### config.mk
export PLATFORM = ihp-sg13g2
export DESIGN_NAME = vend_dispense_ctrl
export DESIGN_NICKNAME = d
export VERILOG_FILES = /design/src/rtl/vend_dispense_ctrl.sv
export SDC_FILE = /design/constraint.sdc
export NUM_CORES = 1
export LEC_CHECK = 0
export ABC_AREA = 1
export BUFFER_PORTS_ARGS = -buffer_cell sg13g2_buf_2
export CORE_ASPECT_RATIO = 0.9
export CORE_MARGIN = 20
export CORE_UTILIZATION = 50
export CTS_BUF_LIST = sg13g2_buf_4 sg13g2_buf_8
export DETAILED_ROUTE_END_ITERATION = 8
export GPL_TIMING_DRIVEN = 0
export PLACE_DENSITY = 0.76
export SKIP_LAST_GASP = 1
export SYNTH_ARGS = -nofsm -noshare
export SYNTH_HDL_FRONTEND = slang
export SYNTH_SLANG_ARGS = --single-unit
### constraint.sdc
create_clock -name clk -period 2.75 [get_ports clk]
set_input_delay 0 -clock clk [delete_from_list [all_inputs] [get_ports clk]]
set_output_delay 0 -clock clk [all_outputs]
set_load 0.01 [all_outputs]
### src/rtl/vend_dispense_ctrl.sv
// ---------------------------------------------------------------------------
// vend_dispense_ctrl
//   Sequences one vend after the coin FSM issues candy_in: the candy first,
//   then the nickel of change (if owed), then up to two dimes. Each request
//   is a req/ack handshake with a one-cycle all-low gap between handshakes.
//   A request that goes unacknowledged for ACK_TIMEOUT cycles parks the
//   controller in a sticky FAULT state that only reset leaves.
//
// Parameters
//   ACK_TIMEOUT  cycles a request may stay high without its ack (1..255)
//
// Ports
//   clk         in   sole clock, rising edge
//   reset       in   synchronous, active-low reset
//   candy_in    in   one-cycle vend command
//   nickel_in   in   one nickel of change owed (valid with candy_in)
//   dime_in     in   thermometer dime count 00/01/11 (valid with candy_in)
//   candy_ack   in   candy dispenser done
//   coin_ack    in   coin hopper done
//   candy_req   out  candy dispenser request
//   coin_req    out  coin hopper request
//   coin_sel    out  hopper select, 0 nickel / 1 dime (valid with coin_req)
//   thanks_out  out  one-cycle pulse returning the coin FSM to idle
//   busy        out  high in every state except IDLE and FAULT
//   fault       out  sticky ack-timeout indication
// ---------------------------------------------------------------------------
module vend_dispense_ctrl #(
  parameter int ACK_TIMEOUT = 255
) (
  input  logic       clk,
  input  logic       reset,
  input  logic       candy_in,
  input  logic       nickel_in,
  input  logic [1:0] dime_in,
  input  logic       candy_ack,
  input  logic       coin_ack,
  output logic       candy_req,
  output logic       coin_req,
  output logic       coin_sel,
  output logic       thanks_out,
  output logic       busy,
  output logic       fault
);

  typedef enum logic [2:0] {
    IDLE   = 3'd0,
    CANDY  = 3'd1,
    GAP    = 3'd2,
    NICKEL = 3'd3,
    DIME   = 3'd4,
    THANKS = 3'd5,
    FAULT  = 3'd6
  } state_t;

  // The wait that ends with the timer at this value is the last one allowed;
  // an ack in that same cycle still counts as normal progress.
  localparam logic [7:0] TIMEOUT_LAST = 8'(ACK_TIMEOUT - 1);
  localparam logic [7:0] TIMEOUT_FULL = 8'(ACK_TIMEOUT);

  state_t     state_reg;
  logic [7:0] timer_reg;
  logic       nick_cnt_reg;
  logic [1:0] dime_cnt_reg;

  // Only the ack that matches the currently raised request is honoured.
  logic cur_ack;
  always_comb begin
    cur_ack = 1'b0;
    if (state_reg == CANDY)
      cur_ack = candy_ack;
    else if (state_reg == NICKEL || state_reg == DIME)
      cur_ack = coin_ack;
  end

  always_ff @(posedge clk) begin
    if (!reset) begin
      state_reg    <= IDLE;
      timer_reg    <= 8'd0;
      nick_cnt_reg <= 1'b0;
      dime_cnt_reg <= 2'd0;
      candy_req    <= 1'b0;
      coin_req     <= 1'b0;
      coin_sel     <= 1'b0;
      thanks_out   <= 1'b0;
      busy         <= 1'b0;
      fault        <= 1'b0;
    end else begin
      thanks_out <= 1'b0;
      case (state_reg)
        IDLE: begin
          if (candy_in) begin
            nick_cnt_reg <= nickel_in;
            // Thermometer code summed bitwise so 10 also counts as one dime.
            dime_cnt_reg <= {1'b0, dime_in[0]} + {1'b0, dime_in[1]};
            timer_reg    <= 8'd0;
            candy_req    <= 1'b1;
            busy         <= 1'b1;
            state_reg    <= CANDY;
          end
        end

        CANDY, NICKEL, DIME: begin
          if (cur_ack) begin
            candy_req <= 1'b0;
            coin_req  <= 1'b0;
            coin_sel  <= 1'b0;
            state_reg <= GAP;
            if (state_reg == NICKEL)
              nick_cnt_reg <= 1'b0;
            if (state_reg == DIME && dime_cnt_reg != 2'd0)
              dime_cnt_reg <= dime_cnt_reg - 2'd1;
          end else if (timer_reg == TIMEOUT_LAST) begin
            timer_reg <= TIMEOUT_FULL;
            candy_req <= 1'b0;
            coin_req  <= 1'b0;
            coin_sel  <= 1'b0;
            busy      <= 1'b0;
            fault     <= 1'b1;
            state_reg <= FAULT;
          end else begin
            timer_reg <= timer_reg + 8'd1;
          end
        end

        GAP: begin
          if (nick_cnt_reg) begin
            timer_reg <= 8'd0;
            coin_req  <= 1'b1;
            coin_sel  <= 1'b0;
            state_reg <= NICKEL;
          end else if (dime_cnt_reg != 2'd0) begin
            timer_reg <= 8'd0;
            coin_req  <= 1'b1;
            coin_sel  <= 1'b1;
            state_reg <= DIME;
          end else begin
            thanks_out <= 1'b1;
            state_reg  <= THANKS;
          end
        end

        THANKS: begin
          busy      <= 1'b0;
          state_reg <= IDLE;
        end

        FAULT: begin
          // Sticky until reset.
          state_reg <= FAULT;
        end

        default: begin
          busy      <= 1'b0;
          state_reg <= IDLE;
        end
      endcase
    end
  end

endmodule
---- Yosys cells after proc, flatten, opt, wreduce, memory -nomap -nowiden ----
Index checks and enable logic that the tools add are counted.
cells by class
  $add $sub $neg .......................... 3
  bitwise gates (word level) .............. 4
  muxes and demuxes ....................... 34
  eq/ne operators ......................... 14
  reductions and logical operators ........ 18
operators by type and width
  operator                                              number
  two-way mux 8 bit                                     5
  case mux 8 bit (3 select lines)                       1
  AND reduction 4 bit                                   4
  two-way mux 1 bit                                     14
  two-way mux 3 bit                                     4
  != test 2 bit (second input constant)                 6
  case mux 3 bit (4 select lines)                       1
  AND reduction 3 bit                                   3
  adder 8 x 1 -> 8 bit (second input constant)          1
  equality test 8 bit (second input constant)           1
  case mux 1 bit (2 select lines)                       4
  equality test 3 x 2 -> 1 bit (second input constant)  2
  equality test 3 bit (second input constant)           2
  two-way mux 2 bit                                     3
  != test 3 bit (second input constant)                 2
  nonzero test 2 bit                                    3
  OR reduction 3 bit                                    2
  inverter 1 bit                                        4
  case mux 2 bit (2 select lines)                       1
  equality test 3 x 1 -> 1 bit (second input constant)  1
  zero test 3 bit                                       1
  case mux 1 bit (3 select lines)                       1
  nonzero test 3 bit                                    1
  adder 1 x 1 -> 2 bit                                  1
  other kinds (5)                                       5
word-level totals
  logic and storage cells ................. 83
  output and inout port bits .............. 6
  flip-flop bits (word level) ............. 20

---- Logic depth before layout (Yosys ltp) ----
Gate-level depths: netlist of run 1.
  word-level depth ........................ 6
  mapped depth ............................ 11
  mapped depth without buffers ............ 11

---- Worst setup path after synthesis of run 1 ----
No wires, ideal clock.
  path type ............................... reg2reg
  start point ............................. reg state_reg[0]
  end point ............................... reg timer_reg[1]
  path buffers ............................ 1
  data arrival time ....................... 867 ps
  path slack .............................. 1764 ps
  stages on the path, launching flop included .. 11
  clock period less this slack ............ 986 ps
  required time ........................... 2631 ps
  cell sequence ........................... dfrbpq_1 -> nor2_2 -> nand2_1 -> nand2_1 -> nand2_1 -> nand3_1 -> buf_4 -> nor2_2 -> nand2_1 -> nand2_1 -> nor2_2
on the way
  longest elaborated chain between the ends .. 6
  elaborated cells on any way between the ends .. 15
  classes of those cells .................. eq/ne (7); mux (3); reduce/logical (5)
RTL lines
  what                                                                 line    text
  start: declaration                                                   60      state_t state_reg;
  start signal: assignment                                             77      state_reg <= IDLE;
  start signal: assignment                                             98      state_reg <= CANDY;
  start signal: assignment                                             107     state_reg <= GAP;
  equality test 3 x 2 -> 1 bit or equality test 3 bit (tied branches)  71, 89
  logical OR 1 bit                                                     71      else if (state_reg == NICKEL || state_reg == DIME)
  two-way mux 1 bit                                                    71
  two-way mux 1 bit                                                    69      if (state_reg == CANDY)
  != test 2 bit (no line)                                              --
  AND reduction 4 bit (no line)                                        --
  end signal: assignment                                               121     timer_reg <= timer_reg + 8'd1;
  end: declaration                                                     61      logic [7:0] timer_reg;
Parallel ways exist; a longest one is shown, timed or not.
A chain may end at the register's enable or synchronous reset.

---- Final worst setup path of run 1 ----
  start point ............................. reg state_reg[0]
  end point ............................... reg timer_reg[0]
Same word-level chain as after synthesis.

==> summary.md, run 1 <==
| Metric | Value |
|---|---|
| Status | `finished clean` |
| R2R Setup Slk | `~1.4 ns` |
| IO Port Bufs | `13` |
| Dpl cell area | `0.002636 mm^2` |
| Period minus WS final | `1.315 ns` |
| Pwr per Cell Area | `around 450 mW/mm^2` |
| Worst slew margin | `between 90 and 100%` |
| Area delta synth->final | `16.23%` |
| Cell mode on critical path | `nand2_1` |
| Share of cells above drive strength 1 | `17.17%` |
| YS warnings | `1` |
| Initial antenna violation count | `0` |
| HP Class | `input pin to register` |
| Core area | `0.004355 mm^2` |
| Reg-to-Reg Start | `state_reg[0]$_SDFFE_PN0P_` |
| Max_cap viols | `0` |
| Post-route clock period utilization | `47.83%` |
| Die ar. | `roughly 0.012 mm^2` |
| WL/cell | `between 15 and 20 um` |
| Ports | `14` |
| Slew of the pin with the lowest slew margin | `approximately 0.19 ns` |
| Deepest clock path buffer count | `2` |
| Die Wd | `between 100 and 150 um` |
| Skew final | `around 0.0052 ns` |
| CP max stage delay | `0.24 ns` |
| Layout Nets | `~240` |
| RR Endpoint | `timer_reg[0]$_SDFFE_PN0P_` |
| DRC viols | `0` |
| Final slew viol count | `0` |
| Pleak | `about 110 nW` |
| CP cell instances | `nor2_2 -> nand2_1 -> nand2_1 -> buf_4 -> buf_1 -> nand2_2 -> inv_1 -> nor2_1 -> nor3_1` |
| Most Crowded Layer GR | `Metal2` |
| CP max FO | `8` |
| Synthesized cell area | `around 0.0024 mm^2` |
| CTS tree | `built` |
| Gate Count Post-Synth | `191` |
| Worst Hold Path EP | `nick_cnt_reg$_SDFFE_PN0P_` |
| Final WL | `~4 mm` |
| Final setup TNS | `0 ns` |
| Post-synthesis sequential area ratio | `41.54%` |
| Vias post-DR | `between 1000 and 1500` |
| H-Tree Depth | `2` |
| Buf/Inv on CP | `3` |
| Peak VDD IR | `5.958 mV` |
| Metal4 usage | `0%` |
| Hold Path Origin | `candy_in` |
| Final core utilization | `62.96%` |
| Critical Path RT | `between 2 and 3 ns` |
| Fillers | `about 250` |
| Crit end category | `register` |
| Metal3 GRT Util | `under 10%` |
| Startpoint types | `register` |
| Synth cell types | `19` |
| Starting density of the core | `between 50% and 60%` |
| Root Buffer | `buf_4` |
| Num CTS Buffers | `5` |
| Setup violations, final | `0` |
| Number of nets with antenna violations after routing | `0` |
| Later-pin clock latency in the skew report | `0.19 ns` |
| Max reg flops | `8` |
| GRT Total Usage | `slightly above 5%` |
| WHS Path Cells | `3` |
| Clk slew on worst S/H paths | `0.04 ns` |
| Detail-routed via count per cell | `approximately 5.3` |
| Synthesized area per cell | `about 12 um^2` |
| Hold-fix buffers at CTS | `1` |
| First-pass GRT wire length | `~6.7 mm` |
| Post-CTS setup buffers | `0` |
| Detailed router's first-iteration violation count | `69` |
| First drt pass iteration count | `4` |
| Max Clk Rate | `between 700 and 800 MHz` |
| Post-synthesis register bit count | `20` |
| Fin area | `roughly 0.0027 mm^2` |
| # Taps | `0` |
| CTS resizes | `0` |
| Critical path arrival | `about 1.4 ns` |
| Top cells by area in the synthesized netlist | `dfrbpq_1, nand2_1, nor2_1` |
| Final HPWL DP | `~3.2 mm` |
| Die H | `between 100 and 150 um` |
| Hold_ws | `0.01236 ns` |
| Metal2 Usage GRT | `between 10% and 20%` |
| Grt ovf | `0` |
| Post-synth top area cell | `dfrbpq_1` |
| Gpl congestion | `between 0.4 and 0.5` |
| Slowest stage cell on the critical path | `dfrbpq_1` |
| Largest net degree at the start of global routing | `9` |
| Crit path max-delay family | `simple AND/OR/NAND/NOR gates` |
| RSZ-0062 raised after global routing | `no` |
| Vias in the first global route | `about 1200` |
| CP Class | `register to register` |
| Hold Fails Final Rpt | `0` |
| Antenna diode count | `0` |
| Std-Cell Rows | `16` |
| R2R cell count | `9` |
| Max-fanout violation count | `0` |
| Area share of the largest cell type after synthesis | `approximately two fifths` |
| CTS sink count | `20` |
==> layer usage <==
layer | vias to the layer above | share of wire [%] | wire (um)
Metal3 | 28 | 46 | 1840
Metal4 | 0 | 3.2 | 129
Metal1 | 669 | - | -
Metal5 | - | 0 | 0
Metal2 | 539 | 51 | 2021
==> worst min-delay path, stage by stage <==
cell,delay (ns)
buf_2,0.07
nand3_1,0.04
a21oi_1,0.05
==> cell usage after synthesis <==
cell      instances
a21oi_1           8
buf_4             2
buf_8             1
dfrbpq_1         20
inv_1            19
inv_2             2
nand2_1          58
nand2_2           5
nand2b_1          2
nand2b_2          1
nand3_1           7
nor2_1           35
nor2_2           10
nor2b_1           2
nor3_1           12
nor3_2            1
o21ai_1           4
tiehi             1
xnor2_1           1
==> power by group <==
group          internal [mW]  switching, mW
Clock                 0.0667         0.0616
Combinational          0.204          0.368
Sequential             0.486         0.0379
==> layout make-up <==
type / count / area [um^2] / area share, %
Sequential cell: 20 / 979.8 / 35.74
Timing Repair Buffer: 18 / 172.4 / 6.287
Clock buffer: 5 / 72.58 / 2.647
Multi-Input combinational cell: 146 / 1201 / 43.81
Buffer: 3 / 52.62 / 1.919
Tie cell: 20 / 145.2 / 5.295
Inverter: 21 / 117.9 / 4.302
==> worst max path at each step <==
stage | startpoint | end | slack [ns] | cells past startpoint
after global routing | state_reg[0]$_SDFFE_PN0P_ | fault$_SDFFE_PN0P_ | 1.28 | 9
after floorplan | state_reg[0]$_SDFFE_PN0P_ | timer_reg[1]$_SDFFE_PN0P_ | 1.76 | 10
after CTS | state_reg[0]$_SDFFE_PN0P_ | timer_reg[0]$_SDFFE_PN0P_ | 1.45 | 9
after detailed placement | state_reg[0]$_SDFFE_PN0P_ | timer_reg[0]$_SDFFE_PN0P_ | 1.47 | 9
after global placement | state_reg[1]$_SDFFE_PN0P_ | timer_reg[6]$_SDFFE_PN0P_ | 1.64 | 8
final | state_reg[0]$_SDFFE_PN0P_ | timer_reg[0]$_SDFFE_PN0P_ | 1.43 | 9
==> metrics by stage <==
step | worst slack [ns] | cells | total power, mW
finish | 1.435 | 233 | 1.225
global route | 1.278 | 233 | 1.322
CTS | 1.454 | 232 | 1.222
detailed placement | 1.467 | 226 | 1.089
global placement | 1.636 | 223 | 1.061
floorplan | 1.764 | 210 | 0.9556
==> cells in the final DEF (no fill, tap or decap), types with 7 or more instances in the layout <==
master,Yosys,final
nand2_1,58,58
dfrbpq_1,20,20
buf_2,0,13
nor3_1,12,12
nand3_1,7,7
a21oi_1,8,8
nor2_2,10,10
tiehi,1,20
buf_4,2,7
nor2_1,35,35
inv_1,19,19
==> cells by family after synthesis <==
kind of cell,after synthesis,share of synthesized area (%)
AND/OR/NAND/NOR,133,45.69
other,1,0.3077
AO/OA/AOI/OAI,12,4.615
XOR/XNOR,1,0.6154
flip-flops,20,41.54
buffers and inverters,24,7.231
No activity file was read; power rests on OpenSTA's default activity.
==> run 2, diff against run 1 <==
PLACE_DENSITY = 0.79   (was 0.76)
clock period = 1.13 ns   (was 2.75 ns; I/O delays follow)
==> run 2 against run 1 <==
Global-route usage down 0.22 points; cell count up 7.3%; total power rose to 2.6 times the previous value; non-clock buffer count up 17; utilization up 4.6 points; critical path depth up 1; fmax up 22%; critical path type unchanged; highest routed layer unchanged.
==> summary.md, run 2 (synthesis results as in run 1) <==
| Metric | Value |
|---|---|
| Status | `finished clean (unchanged)` |
| GRT Total Usage | `4.904% (was 5.127%)` |
| Final HPWL DP | `2.920 mm (was 3.197 mm)` |
| CP max FO | `7 (was 8)` |
| Final worst slack | `0.05016 ns (was 1.435 ns)` |
| Final core utilization | `67.58% (was 62.96%)` |
| Layout Nets | `260 (was 243)` |
| Placed Cells | `226 (unchanged)` |
| Gpl congestion | `0.4819 (was 0.4839)` |
| Detail-routed via count per cell | `4.960 (was 5.305)` |
| Pleak | `100.6 nW (was 109.3 nW)` |
| Vias post-DR | `1240 (was 1236)` |
| Final slew viol count | `0 (unchanged)` |
| Max_cap viols | `0 (unchanged)` |
| Number of nets with antenna violations after routing | `0 (unchanged)` |
| PnR Total Power | `3.236 mW (was 1.225 mW)` |
| Area delta synth->final | `24.77% (was 16.23%)` |
| Core area | `0.004355 mm^2 (unchanged)` |
| Critical Path RT | `1.21 ns (was 2.80 ns)` |
| Ports | `14 (unchanged)` |
| Post-route clock period utilization | `95.56% (was 47.83%)` |
| Final WL | `3.919 mm (was 3.991 mm)` |
| Metal3 wire length | `1.815 mm (was 1.840 mm)` |
| Max reg flops | `8 (unchanged)` |
| First drt pass iteration count | `4 (unchanged)` |
| DRC viols | `0 (unchanged)` |
| Grt ovf | `0 (unchanged)` |
| WL Metal2 | `1.998 mm (was 2.021 mm)` |
| Max Clk Rate | `926.1 MHz (was 760.2 MHz)` |
| Clk slew on worst S/H paths | `0.04 ns (about the same)` |
| Largest net degree at the start of global routing | `9 (unchanged)` |
| Fillers | `236 (was 248)` |
| Worst slew margin | `92.99% (was 92.53%)` |
| Num CTS Buffers | `5 (unchanged)` |
| Period minus WS final | `1.080 ns (was 1.315 ns)` |
| Setup violations, final | `0 (unchanged)` |
| WL/cell | `15.68 um (was 17.13 um)` |
| Skew final | `0.007766 ns (was 0.005155 ns)` |
| Starting density of the core | `54.17% (unchanged)` |
| Metal4 wire length | `105 um (was 129 um)` |
| Final std cells w/o fill | `250 (was 233)` |
| Startpoint types | `register (unchanged)` |
| Slew of the pin with the lowest slew margin | `0.1756 ns (was 0.1874 ns)` |
| Max-fanout violation count | `0 (unchanged)` |
| Setup WS pre-CTS | `-0.1388 ns (was 1.467 ns)` |
| Die H | `105.2 um (unchanged)` |
| Antenna diode count | `0 (unchanged)` |
| Commonest non-fill, non-tap cell in the layout | `nand2_1 (unchanged)` |
| # Taps | `0 (unchanged)` |
| Later-pin clock latency in the skew report | `0.19 ns (about the same)` |
| First-pass GRT wire length | `6.307 mm (was 6.688 mm)` |
| Root Buffer | `buf_4 (unchanged)` |
| Detailed router's first-iteration violation count | `36 (was 69)` |
| Peak VDD IR | `8.021 mV (was 5.958 mV)` |
| Std-Cell Rows | `16 (unchanged)` |
| Die ar. | `0.01182 mm^2 (unchanged)` |
| Critical path arrival | `1.16 ns (was 1.37 ns)` |
| IO Port Bufs | `13 (unchanged)` |
| Pwr per Cell Area | `1100 mW/mm^2 (was 446.9 mW/mm^2)` |
| HP Class | `input pin to register (unchanged)` |
| CTS sink count | `20 (unchanged)` |
| Vias in the first global route | `1201 (was 1226)` |
| Crit end category | `register (unchanged)` |
| Hold Fails Final Rpt | `0 (unchanged)` |
| Most frequent cells in the layout | `nand2_1, nor2_1, tiehi (was nand2_1, nor2_1, dfrbpq_1, tiehi, inv_1)` |
| CP Class | `register to register (unchanged)` |
| RSZ-0062 raised after global routing | `yes (was no)` |
| CTS tree | `built (unchanged)` |
| Die Wd | `112.4 um (unchanged)` |
| Initial antenna violation count | `0 (unchanged)` |
| Share of cells above drive strength 1 | `21.20% (was 17.17%)` |
| H-Tree Depth | `2 (unchanged)` |
| Deepest clock path buffer count | `2 (unchanged)` |
[run 2: changes by cell type in the layout (fill, tap and decap cells not counted), sizes merged]
cell / change
buf: +16
dlygate4sd3: +1
[run 2: worst paths after layout]
path | startpoint | to | cells past startpoint | slack (ns)
hold reg to reg | candy_req$_SDFFE_PN0P_ | candy_req$_SDFFE_PN0P_ | 2 | 0.30
setup / recovery | state_reg[0]$_SDFFE_PN0P_ | timer_reg[4]$_SDFFE_PN0P_ | 10 | 0.05
setup reg to reg | state_reg[0]$_SDFFE_PN0P_ | timer_reg[4]$_SDFFE_PN0P_ | 10 | 0.05
hold / removal | candy_in | nick_cnt_reg$_SDFFE_PN0P_ | 3 | 0.02
[run 2: timing repair]
item,CTS,global route
setup buffers,2,14
hold buffers,3,0
endpoints found under the setup margin,16,17
resized for setup,6,10
pin swaps,1,8
endpoints found under the hold margin,3,0
[run 2: routing by layer]
layer	track usage (%)	part of all wire [%]	up-vias
Metal1	-	-	705
Metal2	11.57	51	517
Metal3	8.439	46	18
Metal4	0	2.7	0
Metal5	0	0	-
[run 2: per-stage QoR]
stage,hold WS (ns),setup TNS (ns),instance area [um^2]
finish,0.01930,0,2943
global route,0.01818,-0.1580,2943
CTS,0.006359,-0.008162,2787
detailed placement,0.1951,-1.535,2636
global placement,0.2002,-0.1923,2615
floorplan,0.08586,0,2497
[run 2: worst max-delay path, cell delays in order (launching register included)]
cell and delay, ns:
dfrbpq_2 0.22, nor2_2 0.09, inv_2 0.05, nor2_2 0.10, nand2b_2 0.07, nand3_1 0.07
buf_4 0.11, buf_1 0.10, nor3_1 0.04, nor2_1 0.07, nor2_2 0.04
[run 2: report_power, final]
group	switching, mW	internal (mW)
sequential	0.0880	1.19
combinational	0.959	0.686
clock	0.149	0.162
total	1.20	2.04
[run 2: area by class of cell]
| class | instances | area (um^2) | area share, % |
|---|---|---|---|
| multi-input cells | 146 | 1228 | 41.74 |
| repair buffers | 35 | 339.3 | 11.53 |
| inverters | 21 | 119.8 | 4.069 |
| plain buffers | 3 | 52.62 | 1.788 |
| tie cells | 20 | 145.2 | 4.932 |
| flip-flops and latches | 20 | 985.2 | 33.48 |
| clock buffers | 5 | 72.58 | 2.466 |
